File: src/rtl/mem_bus_arbiter.sv
// mem_bus_arbiter: two-master, one-slave arbiter for the 32-bit memory bus.
//   Master 0 is instruction fetch and master 1 is load/store. Grants alternate
//   round-robin on ties. A registered owner drives the slave combinationally,
//   and a bus watchdog force-completes stalled transfers and reports a fault.
//
// Ports:
//   clk, reset                 bus clock, asynchronous active-low reset
//   m{0,1}_address_in          master byte address
//   m{0,1}_sel_in              master request, held until ready is seen
//   m{0,1}_write_mask_in       byte-lane write enables
//   m{0,1}_write_value_in      write data
//   m{0,1}_read_value_out      read data, 0 unless this master owns the bus
//   m{0,1}_ready_out           transfer complete for this master
//   s_*                        slave side of the bus
//   grant_out                  one-hot owner, 00 when idle
//   fault_out                  one-cycle pulse on watchdog termination
//   fault_address_out          address of the last timed-out transfer
module mem_bus_arbiter #(
    parameter int unsigned TIMEOUT_CYCLES = 255,
    parameter int unsigned TIMEOUT_WIDTH  = 8
) (
    input  logic        clk,
    input  logic        reset,
    input  logic [31:0] m0_address_in,
    input  logic        m0_sel_in,
    output logic [31:0] m0_read_value_out,
    input  logic [3:0]  m0_write_mask_in,
    input  logic [31:0] m0_write_value_in,
    output logic        m0_ready_out,
    input  logic [31:0] m1_address_in,
    input  logic        m1_sel_in,
    output logic [31:0] m1_read_value_out,
    input  logic [3:0]  m1_write_mask_in,
    input  logic [31:0] m1_write_value_in,
    output logic        m1_ready_out,
    output logic [31:0] s_address_out,
    output logic        s_sel_out,
    input  logic [31:0] s_read_value_in,
    output logic [3:0]  s_write_mask_out,
    output logic [31:0] s_write_value_out,
    input  logic        s_ready_in,
    output logic [1:0]  grant_out,
    output logic        fault_out,
    output logic [31:0] fault_address_out
);

    typedef enum logic {StIdle, StBusy} state_e;

    localparam bit WdogEn = (TIMEOUT_CYCLES != 0);
    localparam logic [TIMEOUT_WIDTH-1:0] WdogLast = TIMEOUT_WIDTH'(TIMEOUT_CYCLES - 1);

    state_e                   state_q, state_d;
    logic                     owner_q, owner_d;           // 0 = master 0, 1 = master 1
    logic                     last_owner_q, last_owner_d;
    logic [TIMEOUT_WIDTH-1:0] wdog_q, wdog_d;
    logic [31:0]              fault_addr_q, fault_addr_d;

    logic        busy;
    logic        own_sel, oth_sel;
    logic [31:0] own_addr, own_wval;
    logic [3:0]  own_mask;
    logic        timeout, complete;
    logic [31:0] rdata;

    always_comb begin
        busy     = (state_q == StBusy);
        own_sel  = owner_q ? m1_sel_in : m0_sel_in;
        oth_sel  = owner_q ? m0_sel_in : m1_sel_in;
        own_addr = owner_q ? m1_address_in : m0_address_in;
        own_wval = owner_q ? m1_write_value_in : m0_write_value_in;
        own_mask = owner_q ? m1_write_mask_in : m0_write_mask_in;
        // Ready on the last allowed cycle beats the watchdog.
        timeout  = WdogEn && busy && own_sel && (wdog_q == WdogLast) && !s_ready_in;
        complete = busy && own_sel && (s_ready_in || timeout);
        rdata    = timeout ? 32'h0 : s_read_value_in;
    end

    // Next-state logic
    always_comb begin
        state_d      = state_q;
        owner_d      = owner_q;
        last_owner_d = last_owner_q;
        wdog_d       = wdog_q;
        fault_addr_d = fault_addr_q;
        unique case (state_q)
            StIdle: begin
                if (m0_sel_in || m1_sel_in) begin
                    state_d = StBusy;
                    wdog_d  = '0;
                    if (m0_sel_in && m1_sel_in) begin
                        owner_d = ~last_owner_q;
                    end else begin
                        owner_d = m1_sel_in;
                    end
                end
            end
            StBusy: begin
                if (!own_sel) begin
                    // Abort: owner withdrew before completion.
                    state_d = StIdle;
                end else if (complete) begin
                    last_owner_d = owner_q;
                    if (oth_sel) begin
                        // Back-to-back hand-over, no idle cycle.
                        owner_d = ~owner_q;
                        wdog_d  = '0;
                    end else begin
                        state_d = StIdle;
                    end
                end else begin
                    wdog_d = wdog_q + 1'b1;
                end
                if (timeout) begin
                    fault_addr_d = own_addr;
                end
            end
            default: state_d = StIdle;
        endcase
    end

    always_ff @(posedge clk or negedge reset) begin
        if (!reset) begin
            state_q      <= StIdle;
            owner_q      <= 1'b0;
            last_owner_q <= 1'b0;
            wdog_q       <= '0;
            fault_addr_q <= '0;
        end else begin
            state_q      <= state_d;
            owner_q      <= owner_d;
            last_owner_q <= last_owner_d;
            wdog_q       <= wdog_d;
            fault_addr_q <= fault_addr_d;
        end
    end

    // Outputs: everything is gated by busy, so reset clears them at once.
    always_comb begin
        s_sel_out         = busy && own_sel && !timeout;  // timed-out write never lands
        s_address_out     = busy ? own_addr : 32'h0;
        s_write_mask_out  = busy ? own_mask : 4'h0;
        s_write_value_out = busy ? own_wval : 32'h0;
        m0_ready_out      = busy && !owner_q && (s_ready_in || timeout);
        m1_ready_out      = busy && owner_q && (s_ready_in || timeout);
        m0_read_value_out = (busy && !owner_q) ? rdata : 32'h0;
        m1_read_value_out = (busy && owner_q) ? rdata : 32'h0;
        grant_out         = busy ? {owner_q, ~owner_q} : 2'b00;
        fault_out         = timeout;
        fault_address_out = fault_addr_q;
    end

endmodule

File: config.mk
export PLATFORM = ihp-sg13g2
export DESIGN_NAME = mem_bus_arbiter
export DESIGN_NICKNAME = d
export VERILOG_FILES = /design/src/rtl/mem_bus_arbiter.sv
export SDC_FILE = /design/constraint.sdc
export NUM_CORES = 1
export LEC_CHECK = 0
export ABC_AREA = 0
export ABC_CLOCK_PERIOD_IN_PS = 3100
export BUFFER_PORTS_ARGS = -buffer_cell sg13g2_buf_2
export CORE_ASPECT_RATIO = 1.25
export CORE_MARGIN = 24
export CORE_UTILIZATION = 35
export CTS_CLUSTER_SIZE = 5
export DETAILED_ROUTE_END_ITERATION = 8
export PLACE_DENSITY_LB_ADDON = 0.05
export SETUP_SLACK_MARGIN = 0.05
export SYNTH_ARGS = -nofsm -noshare
export SYNTH_HDL_FRONTEND = slang
export SYNTH_SLANG_ARGS = --single-unit
File: constraint.sdc
create_clock -name clk -period 3.1 [get_ports clk]
set_clock_uncertainty 0.05 [all_clocks]
set_input_delay 0.31 -clock clk [delete_from_list [all_inputs] [get_ports clk]]
set_output_delay 0.31 -clock clk [all_outputs]
set_load 0.02 [all_outputs]
-- Word-level counts from Yosys, hierarchy flattened
Cells that the tools add are included.
- bits of input ports: 173
- output and inout port bits: 170
- logic and storage cells: 62
- register bits after elaboration: 43
- add/sub/neg operators: 1
- muxes and demuxes: 28
- bitwise logic cells: 3
- reductions and logical operators: 19
- equality and inequality tests: 6
- operators with widths (cell ; number):
    2-to-1 mux 32 bit ; 7
    2-to-1 mux 8 bit ; 4
    case mux 8 bit (2 select lines) ; 1
    2-to-1 mux 1 bit ; 11
    logical AND 1 bit ; 10
    adder 8 x 1 -> 8 bit, second input constant ; 1
    equality test 8 bit, second input constant ; 1
    2-to-1 mux 4 bit ; 2
    inequality test 2 x 1 -> 1 bit, second input constant ; 3
    AND reduction 3 bit ; 2
    case mux 1 bit (2 select lines) ; 2
    AND reduction 4 bit ; 1
    zero test 1 bit ; 3
    inequality test 3 bit, second input constant ; 1
    inverter 1 bit ; 3
    logical OR 1 bit ; 2
    2-to-1 mux 2 bit ; 1
    inequality test 2 bit, second input constant ; 1
    AND reduction 2 bit ; 1

-- Logic depth before layout (Yosys ltp)
Gate-level depths: netlist of run 1.
- word-level depth: 9
- mapped depth: 8
- depth with buffers taken out: 6

-- Worst setup path after synthesis of run 1
No wires, ideal clock.
- path type: input to output
- from: input m0_sel_in
- to: output m0_read_value_out[10]
- slack: 1.716 ns
- path buffers: 1
- stages: 6
- data required time: 2.740 ns
- data arrival time: 1.024 ns
- path through: mux2_2 -> and2_2 -> and2_2 -> nor2_2 -> buf_8 -> and2_1
- word-level cells in the longest chain between the ends: 6
- ends and longest elaborated chain (element ; RTL line ; text):
    start: declaration ; 25 ; input logic m0_sel_in,
    2-to-1 mux 1 bit ; 67 ; own_sel = owner_q ? m1_sel_in : m0_sel_in;
    logical AND 1 bit (3 in a row) ; 73 ; timeout = WdogEn && busy && own_sel && (wdog_q == WdogLast) && !s_ready_in;
    2-to-1 mux 32 bit ; 75 ; rdata = timeout ? 32'h0 : s_read_value_in;
    2-to-1 mux 32 bit ; 145 ; m0_read_value_out = (busy && !owner_q) ? rdata : 32'h0;
    end: declaration ; 26 ; output logic [31:0] m0_read_value_out,
Every way passes these cells.

-- Worst setup path after layout of run 1
- from: register owner_q
- to: output s_write_value_out[26]
- word-level cells in the longest chain between the ends: 2
- ends and longest elaborated chain (element ; RTL line ; text):
    start: declaration ; 53 ; logic owner_q, owner_d;
    start signal: assignment ; 130 ; owner_q <= owner_d;
    2-to-1 mux 32 bit ; 70 ; own_wval = owner_q ? m1_write_value_in : m0_write_value_in;
    2-to-1 mux 32 bit ; 142 ; s_write_value_out = busy ? own_wval : 32'h0;
    end: declaration ; 40 ; output logic [31:0] s_write_value_out,
Every way passes these cells.

==> results.toml, run 1 <==
[detailed_routing]
wire_per_inst_um = 32.5
vias = 4183
drc_errors = 0
vias_per_cell = 5.27
final_antenna_net_count = 0
drt-initial-drc-count = 222
wl_metal3_um = 11200
routed_wl_um = 25800
wl_metal2_um = 14200
dr.pass1.iters = 4
wl_metal4_um = 418

[grt]
grt_pass1_wl_um = 35700
grt.total_usage_pct = 10.0
antenna_found_initial = 0
grt-ovfl-total = 0
grt_max_degree = 9
grt_pass1_vias = 4302

[placement]
place_inst = 780
io_buffer_count = 342
dpl_cell_area_sq_um = 9240
place_ws_ns = 1.08
gp_congestion = 0.645
post-dp-hpwl_um = 23200

[synthesis]
ys_ff_latch = 43
synth-seq-area-share_pct = 33.5
yosys_warnings = 1
ys.flop_type = "dfrbpq_1"
syn_inst = 423
synth_nets = 596
synth.area.top_cells = "dfrbpq_1 (33%), mux2_1 (18%), and2_1 (14%), a21oi_1 (5.6%), nand2b_1 (5.6%)"
netlist_area_sq_um = 6300
synth_top_area_share_pct = 33.5
synth.most_common_cell = "and2_1"
synth.avg_cell_area_sq_um = 14.9
synth_common_cells = "and2_1 (100), mux2_1 (64), nand2_1 (48)"
ys_types = 30
synth_largest_area_cell = "dfrbpq_1"

[clock_tree]
postCtsSetupRepairBufs = 0
path_clk_slew_ns = 0.03
insertion_delay_ns = 0.17
cts_buffer_depth = 2
cts-root-buf = "buf_8"
cts_tree = "done"
cts_resized = 0
clkSinkCount = 43
ctsHoldBuffers = 0
h-tree-depth = 3
cts_buffers = 9

[floorplan]
core_sq_um = 17600
io-pin-count = 343
start_util_pct = 35.7
die_height_um = 198
die_x_um = 168
taps = 0
die_area_sq_um = 33200
num_rows = 39

[power_and_ir_drop]
ir_worst_vdd_mv = 2.90
power_density_nw_per_um2 = 256
leakage_nw = 564
finalPower_mw = 2.43

[layout]
multi_input_area_sq_um = 3640
fin_util_pct = 53.8
seqCellArea_sq_um = 2110
nets = 964
drive_above_1_share_pct = 45.5
final-instance-count-excl-fill = 794
nFillCells = 1079
syn_to_final_growth_pct = 50.6
stdcell_area_sq_um = 9480
num_antenna_cells = 0

[worst_setup_path]
setup.worst_path.start_class = "flop"
r2r-start = "wdog_q[2]"
critical_path_class = "flop to primary output"
setup.worst_path.end_class = "primary output"
cp.required_ns = 2.74
r2r_slack_ns = 1.09
timing.rr.end = "fault_address_out[3]"
cp_max_fo = 8
ff2ff_path_depth = 7
arrival_ns = 1.76
crit_path_end = "s_write_value_out[26]"
startpoint = "owner_q"

[timing]
period_minus_slack_ns = 2.12
finalSetupTns_ns = 0
finalHoldViolCount = 0
report.final.slew_viol_count = 0
slew_headroom_pct = 84.3
tightest_slew_ns = 0.393
hold_slack_ns = 0.267
rsz0062_at_grt = "false"
drv_fanout = 0
fin_ws_ns = 0.979
setup_viol = 0
fmax_mhz = 471
period_share_pct = 68.4

[run_status]
outcome = "finished, final reports clean"

[flow_run]
drv_cap = 0

[min_path]
hp-class = "flop to flop"
worst min path at each step:
stage                                     start               endpoint  cells past startpoint  slack (ns)
after floorplan                       wdog_q[5]              wdog_q[5]                      1        0.25
after global placement    fault_address_out[16]  fault_address_out[16]                      1        0.26
after detailed placement  fault_address_out[19]  fault_address_out[19]                      1        0.26
after CTS                                 reset  fault_address_out[28]                      1        0.27
after global routing                      reset  fault_address_out[28]                      1        0.27
final                     fault_address_out[10]  fault_address_out[10]                      1        0.27
cell type report:
type | instances | share of cell area, %
clock buffer | 9 | 2.24
clock inverter | 5 | 0.287
inverter | 8 | 0.478
multi-input combinational | 339 | 38.4
sequential | 43 | 22.2
timing repair buffer | 390 | 36.4
metal layers:
metal   part of all wire, %  up-vias  track usage (%)
Metal5                    0        -                0
Metal4                  1.6        0                0
Metal3                   43       71             15.4
Metal2                   55     1951             25.9
Metal1                    -     2161                -
sequential cells by signal, indices dropped and copies added (netlist names):
| name | cells |
|---|---|
| owner_q | 1 |
| fault_address_out | 32 |
| last_owner_q | 1 |
| wdog_q | 8 |
| busy | 1 |
cell families (layout without fill, tap and decap cells):
group,Yosys count,in the layout,share of synthesized area (%)
compound gates,56,56,8.62
mux,65,65,18.8
buf+inv,41,412,8.73
simple gates,218,218,30.4
flops,43,43,33.5
report_power, final:
group	internal (mW)	switching [mW]	total, mW
sequential	0.776	0.0136	0.790
combinational	0.561	0.713	1.27
clock	0.218	0.144	0.363
total	1.56	0.871	2.43
cells in the final DEF (no fill, tap or decap), types with 2 or more instances in the layout:
cell      instances
a21o_1            5
a21oi_1          39
a21oi_2           2
and2_1          100
and2_2            2
and4_1            2
buf_1            48
buf_2           342
buf_8             9
dfrbpq_1         43
inv_1            12
mux2_1           64
nand2_1          48
nand2b_1         39
nand3_1           3
nand4_1           3
nor2_1            7
nor2_2            3
nor2b_1           2
nor3_1            5
o21ai_1           9
critical path, stage by stage (launching register included):
cell and delay (ns):
dfrbpq_1 0.20, buf_1 0.22, buf_1 0.22, buf_1 0.20
buf_1 0.18, buf_1 0.14, buf_1 0.16, nand2b_1 0.10
a21oi_1 0.06, buf_2 0.11
(Power assumes the default switching activity.)
==> run 2, diff against run 1 <==
Settings changed: ABC_CLOCK_PERIOD_IN_PS 3100 to 2200.
Clock period 3.1 ns to 2.2 ns, I/O delays scaled along.
==> run 2 against run 1 <==
  * Total power is 41% higher
  * Sequential power increased by 42%
  * Clock power grew 41%
  * Cell area is 0.23% higher
  * Largest cell class unchanged
==> results.toml, run 2 (same netlist as run 1, synthesis figures left out) <==
[run_status]
outcome = "finished, final reports clean"

[power_and_ir_drop]
seqPwrFrac_pct = 32.7
power_density_nw_per_um2 = 360
internal_power_mw = 2.19
ir_worst_vdd_mv = 4.41
leakage_nw = 566
clkPwrFrac_pct = 14.9
comb_power_share_pct = 52.4
p_sw_mw = 1.22
finalPower_mw = 3.42
sw_frac_of_total_pct = 35.8

[detailed_routing]
vias_per_cell = 5.25
wl_metal3_um = 10900
vias = 4183
wl_metal4_um = 385
wl_metal2_um = 14100
dr.pass1.iters = 4
drt-initial-drc-count = 236
routed_wl_um = 25400
final_antenna_net_count = 0
drc_errors = 0
wire_per_inst_um = 31.9

[clock_tree]
cts_resized = 0
clkSinkCount = 43
cts_buffer_depth = 2
insertion_delay_ns = 0.17
ctsHoldBuffers = 0
cts_tree = "done"
cts-root-buf = "buf_8"
cts_buffers = 9
postCtsSetupRepairBufs = 0
path_clk_slew_ns = 0.03
h-tree-depth = 3

[floorplan]
die_area_sq_um = 33200
io-pin-count = 343
num_rows = 39
start_util_pct = 35.7
taps = 0
die_height_um = 198
die_x_um = 168
core_sq_um = 17600

[timing]
fin_ws_ns = 0.478
fmax_mhz = 581
drv_fanout = 0
setup_viol = 0
tightest_slew_ns = 0.245
slew_headroom_pct = 90.2
finalSetupTns_ns = 0
finalHoldViolCount = 0
period_minus_slack_ns = 1.72
period_share_pct = 78.3
rsz0062_at_grt = "false"
report.final.slew_viol_count = 0

[worst_setup_path]
critical_path_class = "flop to primary output"
r2r_slack_ns = 0.72
setup.worst_path.end_class = "primary output"
arrival_ns = 1.45
cpMostUsedCell = "buf_1"
setup.worst_path.start_class = "flop"
crit_chain = "buf_1, buf_1, buf_1, buf_1, buf_1, nand2_1, a21oi_1, buf_2"
crit_slowest_cell = "dfrbpq_1"
cp_max_fo = 8
slowest_delay_ns = 0.24
cp.required_ns = 1.93

[grt]
grt.total_usage_pct = 9.88
grt_max_degree = 9
grt_pass1_vias = 4232
grt-ovfl-total = 0
antenna_found_initial = 0
grt_pass1_wl_um = 35300

[layout]
multi_input_area_sq_um = 3640
largest_reg_flops = 32
stdcell_area_sq_um = 9500
nFillCells = 1071
drive_above_1_share_pct = 45.3
seqCellArea_sq_um = 2110
mostFrequentLayoutCells = "buf_2 (342), and2_1 (100), mux2_1 (64)"
final_common_cell = "buf_2"
num_antenna_cells = 0
syn_to_final_growth_pct = 51.0
nets = 967

[placement]
dpl_cell_area_sq_um = 9260
io_buffer_count = 342
gp_congestion = 0.652
place_ws_ns = 0.639
post-dp-hpwl_um = 22800

[min_path]
hp-class = "input port to flop"

[flow_run]
drv_cap = 0
## run 2: final cells by class
cell class | instances | share of cell area (%)
multi-input combinational | 339 | 38.3
inverter | 8 | 0.477
sequential | 43 | 22.2
timing repair buffer | 393 | 36.5
clock buffer | 9 | 2.23
clock inverter | 5 | 0.286
## run 2: final timing paths
| kind | startpoint | end | cells after the start |
|---|---|---|---|
| setup / recovery | owner_q | s_write_value_out[5] | 8 |
| hold / removal | m0_sel_in | owner_q | 2 |
| setup reg to reg | wdog_q[2] | fault_address_out[18] | 5 |
| hold reg to reg | fault_address_out[3] | fault_address_out[3] | 1 |
| max in group asynchronous | reset | fault_address_out[28] | 3 |
| min in group asynchronous | reset | fault_address_out[6] | 1 |
## run 2: power groups by stage
stage / clock (mW) / combinational (mW) / sequential (mW)
3_5_place_dp: 0 / 1.79 / 1.13
4_1_cts: 0.525 / 1.80 / 1.12
6_report: 0.511 / 1.79 / 1.12
3_3_place_gp: 0 / 1.78 / 1.13
2_1_floorplan: 0 / 1.15 / 1.11
5_1_grt: 0.557 / 1.93 / 1.12
## run 2: metrics by stage
step	hold WS [ns]	cells	utilization [%]
6_report	0.201	797	53.9
4_1_cts	0.190	797	53.9
2_1_floorplan	0.251	423	-
5_1_grt	0.205	797	53.9
3_5_place_dp	0.259	783	52.6
3_3_place_gp	0.261	783	52.6
## run 2: per-layer routing
| metal | track usage (%) | part of all wire (%) |
|---|---|---|
| Metal4 | 0 | 1.5 |
| Metal5 | 0 | 0 |
| Metal2 | 25.7 | 56 |
| Metal3 | 15.0 | 43 |
## run 2: worst max-delay path, delay by kind of cell, from the launching register on
kind                   cells  cell delay [ns]
buffers and inverters      6             0.89
DFF                        1             0.24
AOI/OAI and AO/OA          1             0.08
and+or+nand+nor            1             0.07
==> run 3, diff against run 2 <==
Settings changed: ABC_CLOCK_PERIOD_IN_PS 2200 to 1700.
Clock period 2.2 ns to 1.7 ns, I/O delays scaled along.
==> run 3 against run 2 <==
  * Non-clock buffer count is 10 higher
  * Global-route usage rose by 0.13 points
  * Core utilization up 0.85 points
  * Die area is the same
  * Combinational power increased by 33%
  * Worst hold slack got worse by 0.049 ns
  * Critical endpoint is now fault_address_out[11]
  * Largest cell class unchanged
  * Highest routed layer is now Metal5
==> results.toml, run 3 (same netlist as run 1, synthesis figures left out) <==
[detailed_routing]
dr.pass1.iters = 4
wire_per_inst_um = 31.8
drc_errors = 0
vias_per_cell = 5.19
drt-initial-drc-count = 220
vias = 4191
routed_wl_um = 25700
final_antenna_net_count = 0

[clock_tree]
cts-root-buf = "buf_8"
cts_buffer_depth = 2
h-tree-depth = 3
ctsHoldBuffers = 0
cts_tree = "done"
insertion_delay_ns = 0.17
cts_buffers = 9
clkSinkCount = 43
path_clk_slew_ns = 0.03

[layout]
stdcell_area_sq_um = 9650
drive_above_1_share_pct = 47.2
fin_util_pct = 54.8
syn_to_final_growth_pct = 53.3
num_antenna_cells = 0
nets = 977
final_common_cell = "buf_2"
seqCellArea_sq_um = 2110
nFillCells = 1053
multi_input_area_sq_um = 3640
mostFrequentLayoutCells = "buf_2 (355), and2_1 (100), mux2_1 (64)"
largest_reg_flops = 32

[timing]
drv_fanout = 0
rsz0062_at_grt = "true"
period_minus_slack_ns = 1.56
setup_viol = 0
finalSetupTns_ns = 0
tightest_slew_ns = 0.221
fmax_mhz = 641
report.final.slew_viol_count = 0
finalHoldViolCount = 0
period_share_pct = 91.8
slew_headroom_pct = 91.2

[power_and_ir_drop]
ir_worst_vdd_mv = 7.42
finalPower_mw = 4.49
leakage_nw = 564
power_density_nw_per_um2 = 465

[worst_setup_path]
setup.worst_path.end_class = "flop"
r2r_slack_ns = 0.14
timing.rr.end = "fault_address_out[11]"
path_buf_inv = 3
cpMostUsedCell = "buf_1"
setup.worst_path.start_class = "flop"
r2r-start = "wdog_q[3]"
cp_max_fo = 8
ff2ff_path_depth = 7
crit_chain = "and4_1, buf_1, nand4_1, nor2_2, buf_1, buf_1, mux2_1"
crit_slowest_cell = "buf_1"
crit_path_end = "fault_address_out[11]"
slowest_delay_ns = 0.23
startpoint = "wdog_q[3]"
arrival_ns = 1.56
critical_path_class = "flop to flop"
crit_family = "simple AND/OR/NAND/NOR gates"
crit_cells = 7
cp.required_ns = 1.70

[placement]
gp_congestion = 0.641
io_buffer_count = 342
dpl_cell_area_sq_um = 9340
post-dp-hpwl_um = 22900

[grt]
grt_pass1_wl_um = 35800
grt.total_usage_pct = 10.0
grt_max_degree = 9
grt-ovfl-total = 0
antenna_found_initial = 0
grt_pass1_vias = 4340

[flow_run]
drv_cap = 0

[floorplan]
die_x_um = 168
taps = 0
num_rows = 39
io-pin-count = 343
die_height_um = 198
die_area_sq_um = 33200
start_util_pct = 35.7
core_sq_um = 17600

[run_status]
outcome = "finished, final reports clean"

[min_path]
hp-class = "input port to flop"
[run 3: cell count changes in the layout (fill, tap and decap cells not counted), sizes merged]
cell | previous run | this run
buf | 402 | 412
[run 3: per-layer routing]
layer	vias to the layer above	routed length [um]	GRT usage [%]
Metal3	49	11000	15.4
Metal4	2	335	0
Metal1	2191	-	-
Metal5	-	2	0
Metal2	1949	14300	25.8
[run 3: worst min-delay path by stage]
stage                     startpoint                     to  slack [ns]  cells past startpoint
2_1_floorplan              m0_sel_in                owner_q        0.20                      1
3_5_place_dp   fault_address_out[18]  fault_address_out[18]        0.26                      1
3_3_place_gp   fault_address_out[16]  fault_address_out[16]        0.26                      1
6_report                   m0_sel_in                owner_q        0.15                      2
4_1_cts                    m0_sel_in                owner_q        0.13                      2
5_1_grt                    m0_sel_in                owner_q        0.14                      2
[run 3: layout make-up]
class,count,area share (%)
flip-flops and latches,43,21.8
clock inverters,5,0.282
multi-input cells,339,37.7
clock buffers,9,2.20
repair buffers,403,37.5
inverters,8,0.470
[run 3: timing repair]
action,CTS,global route
setup endpoints to repair,0,83
hold endpoints to repair,0,0
gates resized for setup,0,19
setup buffers,0,4
[run 3: worst register-to-register path, delay by kind of cell (launching register included)]
kind,cells,stage delay (ns)
buf+inv,3,0.47
flops,1,0.22
mux,1,0.21
simple gates,3,0.49
[run 3: through the flow]
stage	hold WS, ns	worst slack (ns)	std cells
final	0.152	0.139	807
after global routing	0.136	0.00467	807
after CTS	0.133	0.0725	803
after detailed placement	0.259	0.258	789
after global placement	0.260	0.257	789
after floorplan	0.202	0.464	423
[run 3: where the power goes]
| group | total (mW) | switching, mW | internal, mW |
|---|---|---|---|
| clock | 0.664 | 0.266 | 0.398 |
| sequential | 1.44 | 0.0264 | 1.41 |
| combinational | 2.38 | 1.30 | 1.08 |
| total | 4.49 | 1.60 | 2.89 |
